The PDK used here is IHP SG13G2 with a modified .lib file: the timing, capacitance and power values were changed, while the .lef, .gds and wire RC files are unchanged. All results below are for the modified .lib, and differ from what the original PDK gives.

File: config.mk
export PLATFORM = ihp-sg13g2
export DESIGN_NAME = mem_access_unit_flat
export DESIGN_NICKNAME = d
export VERILOG_FILES = /design/src/rtl/mem_access_unit_if.sv /design/src/rtl/mem_access_unit.sv /design/src/flat_wrapper.sv
export SDC_FILE = /design/constraint.sdc
export NUM_CORES = 1
export LEC_CHECK = 0
export ABC_AREA = 1
export BUFFER_PORTS_ARGS = -buffer_cell sg13g2_buf_2
export CORE_AREA = 18 18 196 199
export DETAILED_ROUTE_END_ITERATION = 12
export DIE_AREA = 0 0 214 217
export HOLD_SLACK_MARGIN = 0.05
export LIB_FILES = /design/modified/sg13g2_stdcell_typ_1p20V_25C.lib
export PLACE_DENSITY = 0.87
export SYNTH_ARGS = -nofsm -noshare
export SYNTH_HDL_FRONTEND = slang
export SYNTH_SLANG_ARGS = --single-unit
File: constraint.sdc
create_clock -name clk -period 2.91 [get_ports clk]
set_clock_uncertainty 0.05 [all_clocks]
set_input_delay 0.1455 -clock clk [delete_from_list [all_inputs] [get_ports clk]]
set_output_delay 0.1455 -clock clk [all_outputs]
set_load 0.05 [all_outputs]
File: src/rtl/mem_access_unit_if.sv
// Data-memory bus bundle between the memory access sequencer and the bus.
// One valid/ready request channel plus a single-cycle response pulse.
interface mem_access_unit_if #(
  parameter int ADDR_W = 64,
  parameter int DATA_W = 64
);
  logic                  bus_req_valid;
  logic                  bus_req_ready;
  logic                  bus_we;
  logic [ADDR_W-1:0]     bus_addr;
  logic [DATA_W-1:0]     bus_wdata;
  logic [DATA_W/8-1:0]   bus_wmask;
  logic                  bus_resp_valid;
  logic [DATA_W-1:0]     bus_resp_data;

  modport master (
    output bus_req_valid,
    output bus_we,
    output bus_addr,
    output bus_wdata,
    output bus_wmask,
    input  bus_req_ready,
    input  bus_resp_valid,
    input  bus_resp_data
  );

  modport slave (
    input  bus_req_valid,
    input  bus_we,
    input  bus_addr,
    input  bus_wdata,
    input  bus_wmask,
    output bus_req_ready,
    output bus_resp_valid,
    output bus_resp_data
  );
endinterface

File: src/rtl/mem_access_unit.sv
// MEM-stage access sequencer: one load/store at a time onto a valid/ready
// bus, stalling the pipeline until the response and draining aborted ones.
module mem_access_unit #(
  parameter int ADDR_W = 64,
  parameter int DATA_W = 64
) (
  input  logic                clk,
  input  logic                rst,
  input  logic                mem_re,
  input  logic                mem_we,
  input  logic [ADDR_W-1:0]   mem_addr,
  input  logic [DATA_W-1:0]   mem_wdata,
  input  logic [DATA_W/8-1:0] mem_wmask,
  input  logic                abort,
  output logic                mem_stall,
  output logic [DATA_W-1:0]   mem_rdata,
  mem_access_unit_if.master   bus
);

  localparam int MASK_W = DATA_W / 8;

  typedef enum logic [2:0] {
    S_IDLE,
    S_REQ,
    S_WAIT,
    S_DONE,
    S_DRAIN
  } state_t;

  state_t              r_state;
  logic                r_valid;
  logic                r_we;
  logic [ADDR_W-1:0]   r_addr;
  logic [DATA_W-1:0]   r_wdata;
  logic [MASK_W-1:0]   r_wmask;
  logic [DATA_W-1:0]   r_rdata;
  logic                w_req;

  assign w_req     = mem_re | mem_we;
  assign mem_stall = w_req & ~abort & (r_state != S_DONE);
  assign mem_rdata = r_rdata;

  assign bus.bus_req_valid = r_valid;
  assign bus.bus_we        = r_we;
  assign bus.bus_addr      = r_addr;
  assign bus.bus_wdata     = r_wdata;
  assign bus.bus_wmask     = r_wmask;

  always_ff @(posedge clk) begin
    if (rst) begin
      r_state <= S_IDLE;
      r_valid <= 1'b0;
      r_we    <= 1'b0;
      r_addr  <= '0;
      r_wdata <= '0;
      r_wmask <= '0;
      r_rdata <= '0;
    end else begin
      unique case (r_state)
        S_IDLE: begin
          if (w_req && !abort) begin
            r_we    <= mem_we;
            r_addr  <= mem_addr;
            r_wdata <= mem_wdata;
            r_wmask <= mem_wmask;
            r_valid <= 1'b1;
            r_state <= S_REQ;
          end
        end
        S_REQ: begin
          // an accepted request always owes a response, even if aborted
          if (bus.bus_req_ready) begin
            r_valid <= 1'b0;
            r_state <= abort ? S_DRAIN : S_WAIT;
          end else if (abort) begin
            r_valid <= 1'b0;
            r_state <= S_IDLE;
          end
        end
        S_WAIT: begin
          if (bus.bus_resp_valid && !abort) begin
            if (!r_we) r_rdata <= bus.bus_resp_data;
            r_state <= S_DONE;
          end else if (bus.bus_resp_valid) begin
            r_state <= S_IDLE;
          end else if (abort) begin
            r_state <= S_DRAIN;
          end
        end
        S_DONE: begin
          r_state <= S_IDLE;
        end
        S_DRAIN: begin
          if (bus.bus_resp_valid) r_state <= S_IDLE;
        end
        default: begin
          r_valid <= 1'b0;
          r_state <= S_IDLE;
        end
      endcase
    end
  end

endmodule

File: src/flat_wrapper.sv
// flat-port wrapper written by rule: the top's interface ports become plain ports
module mem_access_unit_flat 
#(
  parameter int ADDR_W = 64,
  parameter int DATA_W = 64
)
  (clk, rst, mem_re, mem_we, mem_addr, mem_wdata, mem_wmask, abort, mem_stall, mem_rdata, bus_bus_req_valid, bus_bus_we, bus_bus_addr, bus_bus_wdata, bus_bus_wmask, bus_bus_req_ready, bus_bus_resp_valid, bus_bus_resp_data);
  mem_access_unit_if #(.ADDR_W(ADDR_W), .DATA_W(DATA_W)) bus_i ();
  input  logic clk;
  input  logic rst;
  input  logic mem_re;
  input  logic mem_we;
  input  logic [ADDR_W-1:0] mem_addr;
  input  logic [DATA_W-1:0] mem_wdata;
  input  logic [DATA_W/8-1:0] mem_wmask;
  input  logic abort;
  output logic mem_stall;
  output logic [DATA_W-1:0] mem_rdata;
  output wire logic [$bits(bus_i.bus_req_valid)-1:0] bus_bus_req_valid;
  output wire logic [$bits(bus_i.bus_we)-1:0] bus_bus_we;
  output wire logic [$bits(bus_i.bus_addr)-1:0] bus_bus_addr;
  output wire logic [$bits(bus_i.bus_wdata)-1:0] bus_bus_wdata;
  output wire logic [$bits(bus_i.bus_wmask)-1:0] bus_bus_wmask;
  input wire logic [$bits(bus_i.bus_req_ready)-1:0] bus_bus_req_ready;
  input wire logic [$bits(bus_i.bus_resp_valid)-1:0] bus_bus_resp_valid;
  input wire logic [$bits(bus_i.bus_resp_data)-1:0] bus_bus_resp_data;
  assign bus_bus_req_valid = bus_i.bus_req_valid;
  assign bus_bus_we = bus_i.bus_we;
  assign bus_bus_addr = bus_i.bus_addr;
  assign bus_bus_wdata = bus_i.bus_wdata;
  assign bus_bus_wmask = bus_i.bus_wmask;
  assign bus_i.bus_req_ready = bus_bus_req_ready;
  assign bus_i.bus_resp_valid = bus_bus_resp_valid;
  assign bus_i.bus_resp_data = bus_bus_resp_data;
  mem_access_unit #(.ADDR_W(ADDR_W), .DATA_W(DATA_W)) u_core (.clk(clk), .rst(rst), .mem_re(mem_re), .mem_we(mem_we), .mem_addr(mem_addr), .mem_wdata(mem_wdata), .mem_wmask(mem_wmask), .abort(abort), .mem_stall(mem_stall), .mem_rdata(mem_rdata), .bus(bus_i));
endmodule
File: ihp-sg13g2_excerpts/config.mk
# Some lines of ihp-sg13g2/config.mk
# The design's config.mk overrides what is set with ?=.
export DONT_USE_CELLS += \
sg13g2_lgcp_1 \
sg13g2_sighold \
sg13g2_slgcp_1 \
sg13g2_dfrbp_2
export CORE_MARGIN ?= 17.5
export PLACE_DENSITY ?= 0.65
export MIN_ROUTING_LAYER    ?= Metal2
export MAX_ROUTING_LAYER    ?= Metal5
File: ihp-sg13g2_excerpts/tech.lef
# Some lines of ihp-sg13g2/lef/sg13g2_tech.lef
LAYER Metal1
  TYPE ROUTING ;
  DIRECTION HORIZONTAL ;
  PITCH 0.42 ;
  WIDTH 0.16 ;
END Metal1
LAYER Metal2
  TYPE ROUTING ;
  DIRECTION VERTICAL ;
  PITCH 0.48 ;
  WIDTH 0.20 ;
END Metal2
LAYER Metal3
  TYPE ROUTING ;
  DIRECTION HORIZONTAL ;
  PITCH 0.42 ;
  WIDTH 0.20 ;
END Metal3
LAYER Metal4
  TYPE ROUTING ;
  DIRECTION VERTICAL ;
  PITCH 0.48 ;
  WIDTH 0.20 ;
END Metal4
LAYER Metal5
  TYPE ROUTING ;
  DIRECTION HORIZONTAL ;
  PITCH 0.42 ;
  WIDTH 0.20 ;
END Metal5
# Some lines of ihp-sg13g2/lef/sg13g2_stdcell.lef
SITE CoreSite
  CLASS CORE ;
  SIZE 0.48 BY 3.78 ;
END CoreSite
File: ihp-sg13g2_excerpts/setRC.tcl
# Some lines of ihp-sg13g2/setRC.tcl
# Resistance in kohm and capacitance in pF, per um of wire. Final timing uses extracted values instead.
set_layer_rc -layer Metal2 -resistance 2.53519E-03 -capacitance 1.69121E-04
set_layer_rc -layer Metal3 -resistance 1.54329E-03 -capacitance 1.82832E-04
set_layer_rc -layer Metal4 -resistance 6.31424E-04 -capacitance 1.66454E-04
set_layer_rc -layer Metal5 -resistance 6.84051E-04 -capacitance 8.57431E-05
set_wire_rc -signal -resistance 2.07259E-03 -capacitance 1.73072E-04
set_wire_rc -clock -resistance 2.48603E-03 -capacitance 1.44812E-04
File: ihp-sg13g2_excerpts/modified/cells.lib
/* Modified .lib (not the original IHP SG13G2 values) */
/* An excerpt, not the whole library; the values are the modified ones that the flow read. Cells:
   for some kinds of gate, the type with the most instances after synthesis of run 1. It also covers
   part of the worst setup path after layout of run 1. Some of that path's arcs have their delay
   table, with only the index points near the path's slews and loads. Further tables are examples,
   with their first few index points only. Other cells, attributes and tables are omitted. */
/* /design/modified/sg13g2_stdcell_typ_1p20V_25C.lib (modified) */
library (sg13g2_stdcell_typ_1p20V_25C) {
  delay_model : table_lookup;
  capacitive_load_unit (1,pf);
  leakage_power_unit : "1pW";
  time_unit : "1ns";
  voltage_unit : "1V";
  input_threshold_pct_fall : 50;
  input_threshold_pct_rise : 50;
  nom_voltage : 1.2;
  output_threshold_pct_fall : 50;
  output_threshold_pct_rise : 50;
  slew_lower_threshold_pct_fall : 20;
  slew_lower_threshold_pct_rise : 20;
  slew_upper_threshold_pct_fall : 80;
  slew_upper_threshold_pct_rise : 80;
  power_lut_template (POWER_7x7ds1) {
    variable_1 : input_transition_time;
    variable_2 : total_output_net_capacitance;
  }
  lu_table_template (TIMING_DELAY_7x7ds1) {
    variable_1 : input_net_transition;
    variable_2 : total_output_net_capacitance;
  }
  power_lut_template (passive_POWER_7x1ds1) {
    variable_1 : input_transition_time;
  }
  cell (sg13g2_a21oi_1) {
    area : 9.072;
    cell_leakage_power : 125.925;
    pin (Y) {
      direction : "output";
      function : "!((A1*A2)+B1)";
      timing () {
        related_pin : "A1";
        timing_sense : negative_unate;
        timing_type : combinational;
        cell_rise (TIMING_DELAY_7x7ds1) {
          index_1 ("0.174, 0.3294");
          index_2 ("0.001, 0.0234");
          values ( \
            "0.137911, 0.379139", \
            "0.165743, 0.455661" \
          );
        }
      }
      internal_power () {
        related_pin : "B1";
        rise_power (POWER_7x7ds1) {
          index_1 ("0.0186, 0.0966, 0.174");
          index_2 ("0.001, 0.0234, 0.039");
          values ( \
            "0.00171973, 0.00206285, 0.0020312", \
            "0.00167415, 0.00187201, 0.00190884", \
            "0.00179224, 0.00181331, 0.00185893" \
          );
        }
      }
    }
    pin (A1) {
      direction : "input";
      capacitance : 0.00262211;
    }
    pin (A2) {
      direction : "input";
      capacitance : 0.00265306;
    }
    pin (B1) {
      direction : "input";
      capacitance : 0.00250411;
    }
  }
  cell (sg13g2_buf_2) {
    area : 9.072;
    pin (X) {
      direction : "output";
      function : "A";
      timing () {
        related_pin : "A";
        timing_sense : positive_unate;
        timing_type : combinational;
        cell_rise (TIMING_DELAY_7x7ds1) {
          index_1 ("0.174, 0.3294, 0.6408");
          index_2 ("0.001, 0.0468");
          values ( \
            "0.170713, 0.276122", \
            "0.221548, 0.33309", \
            "0.291359, 0.417236" \
          );
        }
      }
    }
    pin (A) {
      direction : "input";
      capacitance : 0.00306453;
    }
  }
  cell (sg13g2_buf_8) {
    area : 23.5872;
    cell_leakage_power : 1142.94;
    pin (X) {
      direction : "output";
      function : "A";
    }
    pin (A) {
      direction : "input";
      capacitance : 0.010022;
    }
  }
  cell (sg13g2_dfrbpq_1) {
    area : 48.9888;
    cell_leakage_power : 1021.03;
    pin (Q) {
      direction : "output";
      function : "IQ";
      timing () {
        related_pin : "CLK";
        timing_sense : non_unate;
        timing_type : rising_edge;
        cell_fall (TIMING_DELAY_7x7ds1) {
          index_1 ("0.0186, 0.0966");
          index_2 ("0.001, 0.0234, 0.039");
          values ( \
            "0.283884, 0.384777, 0.448465", \
            "0.353085, 0.45421, 0.51815" \
          );
        }
      }
    }
    pin (CLK) {
      direction : "input";
      capacitance : 0.00318513;
      internal_power () {
        rise_power (passive_POWER_7x1ds1) {
          index_1 ("0.0186, 0.0966, 0.174");
          values ( \
            "0.015576, 0.0150313, 0.0150685" \
          );
        }
      }
    }
    pin (D) {
      direction : "input";
      capacitance : 0.00163256;
    }
    pin (RESET_B) {
      direction : "input";
      capacitance : 0.00584966;
    }
    ff (IQ,IQN) {
      clear : "RESET_B'";
      clocked_on : "CLK";
      next_state : "D";
    }
  }
  cell (sg13g2_inv_1) {
    area : 5.4432;
    cell_leakage_power : 88.8345;
    pin (Y) {
      direction : "output";
      function : "!(A)";
    }
    pin (A) {
      direction : "input";
      capacitance : 0.00275275;
    }
  }
  cell (sg13g2_inv_4) {
    area : 10.8864;
    pin (Y) {
      direction : "output";
      function : "!(A)";
      timing () {
        related_pin : "A";
        timing_sense : negative_unate;
        timing_type : combinational;
        cell_rise (TIMING_DELAY_7x7ds1) {
          index_1 ("0.0186, 0.0966, 0.174, 0.3294");
          index_2 ("0.001, 0.0936");
          values ( \
            "0.021723, 0.109732", \
            "0.0403858, 0.164871", \
            "0.0493622, 0.208442", \
            "0.0597409, 0.275851" \
          );
        }
      }
    }
    pin (A) {
      direction : "input";
      capacitance : 0.0107723;
    }
  }
  cell (sg13g2_nand3_1) {
    area : 9.072;
    cell_leakage_power : 122.931;
    pin (Y) {
      direction : "output";
      function : "!(A*B*C)";
      timing () {
        related_pin : "A";
        timing_sense : negative_unate;
        timing_type : combinational;
        cell_fall (TIMING_DELAY_7x7ds1) {
          index_1 ("0.0186, 0.0966, 0.174, 0.3294");
          index_2 ("0.001, 0.0234");
          values ( \
            "0.0724838, 0.297401", \
            "0.114544, 0.358184", \
            "0.141295, 0.416343", \
            "0.178441, 0.513492" \
          );
        }
      }
    }
    pin (A) {
      direction : "input";
      capacitance : 0.00285097;
    }
    pin (B) {
      direction : "input";
      capacitance : 0.0029794;
    }
    pin (C) {
      direction : "input";
      capacitance : 0.00294938;
    }
  }
  cell (sg13g2_nor2_2) {
    area : 10.8864;
    cell_leakage_power : 228.888;
    pin (Y) {
      direction : "output";
      function : "!(A+B)";
      timing () {
        related_pin : "A";
        timing_sense : negative_unate;
        timing_type : combinational;
        cell_rise (TIMING_DELAY_7x7ds1) {
          index_1 ("0.0186, 0.0966, 0.174");
          index_2 ("0.001, 0.0234");
          values ( \
            "0.0756376, 0.20391", \
            "0.120438, 0.262844", \
            "0.143214, 0.308602" \
          );
        }
      }
    }
    pin (A) {
      direction : "input";
      capacitance : 0.00748628;
    }
    pin (B) {
      direction : "input";
      capacitance : 0.00722957;
    }
  }
  cell (sg13g2_o21ai_1) {
    area : 9.072;
    cell_leakage_power : 164.632;
    pin (Y) {
      direction : "output";
      function : "!((A1+A2)*B1)";
      timing () {
        related_pin : "A1";
        timing_sense : negative_unate;
        timing_type : combinational;
        cell_rise (TIMING_DELAY_7x7ds1) {
          index_1 ("0.0186, 0.0966");
          index_2 ("0.001, 0.0234");
          values ( \
            "0.0741941, 0.248226", \
            "0.105837, 0.284196" \
          );
        }
      }
      internal_power () {
        related_pin : "B1";
        rise_power (POWER_7x7ds1) {
          index_1 ("0.0186, 0.0966, 0.174");
          index_2 ("0.001, 0.0234");
          values ( \
            "0.0014327, 0.00186716", \
            "0.00130295, 0.00166749", \
            "0.00142839, 0.00154511" \
          );
        }
      }
    }
    pin (A1) {
      direction : "input";
      capacitance : 0.00357384;
    }
    pin (A2) {
      direction : "input";
      capacitance : 0.00354104;
    }
    pin (B1) {
      direction : "input";
      capacitance : 0.00340221;
    }
  }
  cell (sg13g2_or2_1) {
    area : 9.072;
    cell_leakage_power : 184.981;
    pin (X) {
      direction : "output";
      function : "(A+B)";
      timing () {
        related_pin : "A";
        timing_sense : positive_unate;
        timing_type : combinational;
        cell_rise (TIMING_DELAY_7x7ds1) {
          index_1 ("0.0186, 0.0966");
          index_2 ("0.001, 0.0234");
          values ( \
            "0.062567, 0.135799", \
            "0.103819, 0.177631" \
          );
        }
      }
    }
    pin (A) {
      direction : "input";
      capacitance : 0.00288844;
    }
    pin (B) {
      direction : "input";
      capacitance : 0.00268763;
    }
  }
  cell (sg13g2_tiehi) {
    area : 7.2576;
    cell_leakage_power : 99.8737;
    pin (L_HI) {
      direction : "output";
      function : "1";
    }
  }
}
Results with the modified .lib:
== Cells and area after synthesis of run 1, for the excerpt's cell types ==
{| class="wikitable"
|+ Instances and area
! cell !! number !! total area (sq um)
|-
| o21ai_1 || 212 || 1923.3
|-
| dfrbpq_1 || 205 || 10042.7
|-
| a21oi_1 || 204 || 1850.7
|-
| inv_1 || 151 || 821.9
|-
| nand3_1 || 69 || 626.0
|-
| buf_8 || 39 || 919.9
|-
| buf_2 || 15 || 136.1
|-
| or2_1 || 2 || 18.1
|-
| inv_4 || 1 || 10.9
|-
| nor2_2 || 1 || 10.9
|-
| tiehi || 1 || 7.3
|-
| other types (9) || 39 || 386.5
|-
| total || 939 || 16754.2
|}

== Worst setup path after layout of run 1, arc by arc ==
Loads are pin plus wire capacitance. Wire resistance can move a delay away from a plain table lookup.

* Kind: flip-flop to flip-flop
* Clock arrival at the launching flip-flop: 0.4829 ns

{| class="wikitable"
|+ Arcs
! cell !! arc !! edges !! wire delay to the input (ns) !! slew at the input (ns) !! load capacitance (pF) !! cell delay (ns)
|-
| dfrbpq_1 || CLK to Q || rise to fall || 0.0000 || 0.0443 || 0.0250 || 0.4140
|-
| inv_4 || A to Y || fall to rise || 0.0003 || 0.1516 || 0.0198 || 0.0770
|-
| nand2_2 || A to Y || rise to fall || 0.0002 || 0.0616 || 0.0141 || 0.1178
|-
| inv_2 || A to Y || fall to rise || 0.0001 || 0.1114 || 0.0087 || 0.0671
|-
| nand3_1 || A to Y || rise to fall || 0.0001 || 0.0523 || 0.0084 || 0.1678
|-
| inv_1 || A to Y || fall to rise || 0.0001 || 0.1588 || 0.0083 || 0.1070
|-
| nand2_2 || A to Y || rise to fall || 0.0001 || 0.0840 || 0.0480 || 0.2732
|-
| inv_8 || A to Y || fall to rise || 0.0009 || 0.2516 || 0.0284 || 0.0803
|-
| buf_1 || A to X || rise to rise || 0.0004 || 0.0702 || 0.0425 || 0.2768
|-
| buf_2 || A to X || rise to rise || 0.0004 || 0.2585 || 0.0381 || 0.2859
|-
| nand3_1 || A to Y || rise to fall || 0.0011 || 0.1321 || 0.0147 || 0.2841
|-
| a21oi_1 || A1 to Y || fall to rise || 0.0003 || 0.2681 || 0.0123 || 0.2909
|}

* Data arrival time: 2.9288 ns
* Required time: 3.0182 ns
* Setup slack: 0.0894 ns

Results with the modified .lib:
==> impl_metrics.json, run 1 <==
{
  "grt_max_degree": 9,
  "cts_buffer_depth": 3,
  "antenna_found_initial": 0,
  "setup_viol": 0,
  "fp.dieW_um": 214,
  "ios": 410,
  "fin_cells": 1844,
  "grt_pass1_wl_um": 90500,
  "overflow": 0,
  "hold_ws_ns": 0.139,
  "synth-seq-cells": 205,
  "tap_cells": 0,
  "synthCells": 939,
  "drt_pass1_iterations": 5,
  "routed_wl_um": 63100,
  "finalPower_mw": 12.4,
  "path_class": "reg -> reg",
  "tns_ns": 0,
  "cts_tree": "built",
  "drive_above_1_share": 0.248,
  "dp_cells": 1607,
  "synth_area_leaders": "dfrbpq_1, o21ai_1, a21oi_1",
  "power-per-cell-area_mw_per_mm2": 469,
  "grtUsageTotal": 0.174,
  "drtIter0Drc": 1057,
  "fanout_violations": 0,
  "via_per_inst": 6.14,
  "placed_cell_area_mm2": 0.0216,
  "port_buffers": 409,
  "final.min_clock_period_ns": 2.82,
  "core_mm2": 0.0316,
  "synth.distinct_cells": 20,
  "ant_nets": 0,
  "startpoint_type": "flip-flop",
  "num_antenna_cells": 0,
  "fin_util": 0.835,
  "worst_slack_ns": 0.0894,
  "layout_commonest_cell": "buf_2",
  "fin_nets": 2050,
  "worst-endpoint-required_ns": 3.02,
  "fin_area_mm2": 0.0263,
  "leakagePower_nw": 1050,
  "hold_viol": 0,
  "avgSynthCellArea_um2": 17.8,
  "ys_seq_area_frac": 0.599,
  "via_count": 11300,
  "rows": 47,
  "worstMarginPinSlew_ns": 0.307,
  "rsz0062_at_grt": "true",
  "synth.top_cell.area_share": 0.599,
  "clock-sinks": 205,
  "period_share": 0.969,
  "critPathMaxFanout": 8,
  "yosysWarningCount": 1,
  "wl_per_cell_um": 34.2,
  "hp-class": "in -> reg",
  "cap_viol_max_count": 0,
  "start_util": 0.531,
  "area_growth_pct": 57.2,
  "maxSlewViolCount": 0,
  "timing.fmax_ghz": 0.355,
  "slew_headroom": 0.878,
  "vdd_drop_max_mv": 5.89,
  "critPathArrivalTime_ns": 2.93,
  "dieArea_mm2": 0.0464,
  "final_cell_mix": "buf_2, o21ai_1, dfrbpq_1, tiehi, a21oi_1",
  "netlist_area_mm2": 0.0168,
  "place_hpwl_um": 36200,
  "drc_errors": 0,
  "h-tree-depth": 2,
  "crit_path_end_kind": "flip-flop",
  "gp_congestion": 0.628,
  "numCtsBuffers": 31,
  "grt_pass1_vias": 11100,
  "status": "finished, final reports clean",
  "cts_root_buf": "buf_8",
  "pre_cts_slack_ns": 0.216,
  "synth_top_cell_by_area": "dfrbpq_1",
  "die_y_um": 217,
  "cts.clk_slew.worst_paths_ns": 0.04,
  "insertion_delay_ns": 0.48
}
==> critical path, stage by stage (launching register included) <==
cell and delay, ns:
dfrbpq_1 0.41, inv_4 0.08, nand2_2 0.12, inv_2 0.07, nand3_1 0.17, inv_1 0.11, nand2_2 0.27, inv_8 0.08
buf_1 0.28, buf_2 0.29, nand3_1 0.28, a21oi_1 0.29
==> layer usage <==
metal   vias to the layer above  track usage  routed length (um)
Metal2                     5364        0.447               30200
Metal1                     4910            -                   -
Metal5                        -      0.00106                 166
Metal4                       18       0.0349                8130
Metal3                     1021        0.237               24600
==> registers in the layout (all words and copies together) (netlist names) <==
| name | flops |
|---|---|
| u_core.bus.bus_addr | 64 |
| u_core.bus.bus_req_valid | 1 |
| u_core.bus.bus_wdata | 64 |
| u_core.bus.bus_we | 1 |
| u_core.bus.bus_wmask | 8 |
| u_core.mem_rdata | 64 |
| u_core.r_state | 3 |
==> synthesized netlist by cell type (all sizes together) <==
| cell type | count |
|---|---|
| nor2 | 2 |
| a21oi | 204 |
| or3 | 1 |
| o21ai | 212 |
| or2 | 2 |
| buf | 81 |
| nand4 | 1 |
| inv | 155 |
| nand2 | 6 |
| dfrbpq | 205 |
| nand3 | 69 |
| tiehi | 1 |
==> power by group <==
group	total (mW)	switching [mW]	internal, mW
Clock	2.90	0.955	1.95
Sequential	6.70	0.298	6.40
Combinational	2.75	1.86	0.885
Total	12.4	3.12	9.23
==> final timing paths <==
| path | slack (ns) | depth (start not counted) | end | startpoint |
|---|---|---|---|---|
| worst max-delay path | 0.09 | 11 | u_core.mem_rdata[48] | u_core.r_state[2] |
| worst min-delay path | 0.14 | 6 | u_core.r_state[0] | bus_bus_req_ready |
| worst max register to register | 0.09 | 11 | u_core.mem_rdata[48] | u_core.r_state[2] |
| worst min register to register | 0.51 | 2 | u_core.bus.bus_req_valid | u_core.bus.bus_req_valid |
==> cell families after synthesis <==
family                 Yosys count  synth area share
AO/OA/AOI/OAI                  416             0.225
other                            1          0.000433
AND/OR/NAND/NOR                 81            0.0440
flip-flops                     205             0.599
buffers and inverters          236             0.131
==> timing repair <==
action | 4_1_cts | 5_1_grt
endpoints found under the setup margin | 0 | 20
setup buffers | 0 | 0
hold buffers | 203 | 0
hold endpoints to repair | 202 | 0
gates resized for setup | 0 | 4
==> cell type report <==
cell class	instances	area (um^2)
multi-input combinational	497	4510
sequential	205	10000
tie	205	1490
clock buffer	34	1410
inverter	155	865
timing repair buffer	748	8030
fill	881	5210
Power figures use the tool's default switching activity.
==> inputs of run 2 (changes only) <==
--- a/config.mk
+++ b/config.mk
@@ -5,11 +5,10 @@
 export SDC_FILE = /design/constraint.sdc
 export NUM_CORES = 1
 export LEC_CHECK = 0
-export ABC_AREA = 1
 export BUFFER_PORTS_ARGS = -buffer_cell sg13g2_buf_2
-export CORE_AREA = 18 18 196 199
+export CORE_AREA = 18 18 194 197
 export DETAILED_ROUTE_END_ITERATION = 12
-export DIE_AREA = 0 0 214 217
+export DIE_AREA = 0 0 212 215
 export HOLD_SLACK_MARGIN = 0.05
 export LIB_FILES = /design/modified/sg13g2_stdcell_typ_1p20V_25C.lib
 export PLACE_DENSITY = 0.87
Results with the modified .lib:
==> run 2 against run 1 <==
Effect of this change: synthesized cell count decreased by 1.8%; critical path depth decreased by 2; final cell count decreased by 1.9%; core utilization decreased by 0.20 points; combinational power decreased by 59%; non-clock buffer count decreased by 28; wire length decreased by 1.6%.
==> impl_metrics.json, run 2 <==
{
  "status": "finished, final reports clean",
  "drt_pass1_iterations": 5,
  "fin_util": 0.833,
  "worstMarginPinSlew_ns": 0.458,
  "synth.distinct_cells": 28,
  "ios": 410,
  "core_mm2": 0.0312,
  "worst-endpoint-required_ns": 2.93,
  "netlist_area_mm2": 0.0162,
  "h-tree-depth": 2,
  "critPathArrivalTime_ns": 2.92,
  "fanout_violations": 0,
  "cp_common_cell": "buf_2",
  "reg2reg_slack_ns": 0.03,
  "tns_ns": 0,
  "antenna_found_initial": 0,
  "synth_most_common_cell": "nand2_1",
  "power-per-cell-area_mw_per_mm2": 375,
  "vdd_drop_max_mv": 8.84,
  "gp_congestion": 0.615,
  "final.min_clock_period_ns": 2.90,
  "start_util": 0.520,
  "layout_commonest_cell": "buf_2",
  "dp_cells": 1572,
  "drive_above_1_share": 0.263,
  "synth_ff_type": "dfrbpq_1",
  "grtUsageTotal": 0.172,
  "tap_cells": 0,
  "cts_root_buf": "buf_8",
  "routed_wl_um": 62000,
  "slew_headroom": 0.817,
  "hold_ws_ns": 0.105,
  "via_count": 10800,
  "pre_cts_slack_ns": 0.406,
  "critPathMaxFanout": 7,
  "die_y_um": 215,
  "rows": 47,
  "grt_pass1_vias": 10700,
  "port_buffers": 409,
  "fillCellCount": 923,
  "numCtsBuffers": 31,
  "finalPower_mw": 9.75,
  "final_cell_mix": "buf_2, nand2_1, dfrbpq_1, tiehi, a21oi_1",
  "timing.fmax_ghz": 0.345,
  "grt_pass1_wl_um": 86900,
  "cts_buffer_depth": 3,
  "crit_path_top_delay_cell": "dlygate4sd3_1",
  "hold_viol": 0,
  "fp.dieW_um": 212,
  "wl_per_cell_um": 34.3,
  "overflow": 0,
  "synth_area_leaders": "dfrbpq_1, nand2_1, a21oi_1",
  "area_growth_pct": 60.3,
  "clock-sinks": 205,
  "setup_viol": 0,
  "place_hpwl_um": 34100,
  "fin_nets": 2014,
  "cts_tree": "built",
  "maxSlewViolCount": 0,
  "cts.clk_slew.worst_paths_ns": 0.05,
  "drc_errors": 0,
  "synth.top_cell.area_share": 0.619,
  "ant_nets": 0,
  "synth_top_cell_by_area": "dfrbpq_1",
  "cp.buffers_inverters": 6,
  "insertion_delay_ns": 0.49,
  "grt_max_degree": 9,
  "synth-seq-cells": 205,
  "cap_viol_max_count": 0,
  "path_class": "in -> reg",
  "cp_top_family": "buffers and inverters",
  "avgSynthCellArea_um2": 17.6,
  "startpoint_type": "input pin",
  "ys_seq_area_frac": 0.619,
  "crit_path_end_kind": "flip-flop",
  "synth_commonest_cells": "nand2_1, dfrbpq_1, a21oi_1",
  "via_per_inst": 5.96,
  "worst_slack_ns": 0.0143,
  "dieArea_mm2": 0.0456,
  "period_share": 0.995,
  "crit_path_cell_trace": "dlygate4sd3_1 -> buf_2 -> buf_1 -> nor4_2 -> buf_2 -> buf_1 -> buf_2 -> nand2_1 -> a21oi_1",
  "fin_cells": 1809,
  "placed_cell_area_mm2": 0.0213,
  "hp-class": "in -> reg",
  "synthCells": 922,
  "leakagePower_nw": 1020,
  "drtIter0Drc": 1171,
  "yosysWarningCount": 1,
  "max_stage_delay_ns": 0.56,
  "fin_area_mm2": 0.0260
}
-- run 2: cell count changes after synthesis, moves of 4 or more --
| cell | delta |
|---|---|
| nand2_2 | +18 |
| nand2b_1 | +4 |
| inv_1 | -148 |
| buf_2 | +7 |
| buf_4 | +8 |
| o21ai_1 | -208 |
| nand2_1 | +378 |
| buf_8 | -24 |
| nand3_1 | -68 |
-- run 2: power breakdown --
| group | total (mW) | internal [mW] | switching [mW] |
|---|---|---|---|
| clock network | 2.91 | 1.95 | 0.965 |
| registers | 5.69 | 5.62 | 0.0693 |
| logic | 1.14 | 0.477 | 0.661 |
-- run 2: logic make-up after synthesis --
group / synth area share
simple gates: 0.201
compound gates: 0.119
flops: 0.619
buf+inv: 0.0591
mux: 0.00112
other cells: 0.000447
-- run 2: final timing paths --
check | cells past startpoint | end | from
max | 9 | u_core.bus.bus_addr[44] | abort
max reg2reg | 7 | u_core.bus.bus_addr[44] | u_core.r_state[0]
min reg2reg | 2 | u_core.bus.bus_wdata[40] | u_core.bus.bus_wdata[40]
min | 4 | u_core.r_state[1] | bus_bus_req_ready
-- run 2: final cells by class --
class	instances	area, um^2	share of cell area
diodes	1	5.44	0.000209
clock buffers	34	1410	0.0543
inverters	3	16.3	0.000628
multi-input cells	641	5210	0.200
flip-flops and latches	205	10000	0.386
tie cells	205	1490	0.0572
repair buffers	720	7820	0.301
-- run 2: repair_timing --
action	in CTS	in global routing
hold buffers	202	0
endpoints found under the hold margin	202	0
resized for setup	0	2
endpoints found under the setup margin	0	3
setup buffers	0	0
-- run 2: layer usage --
layer / up-vias / track usage / wire length (um)
Metal1: 4733 / - / -
Metal2: 5118 / 0.435 / 28500
Metal3: 905 / 0.245 / 25600
Metal4: 25 / 0.0328 / 7640
Metal5: - / 0.00229 / 294
-- run 2: tightest hold or removal path, delay by kind of cell --
| family | cells | cell delay [ns] |
|---|---|---|
| compound gates | 2 | 0.18 |
| simple gates | 1 | 0.14 |
| buf+inv | 1 | 0.12 |
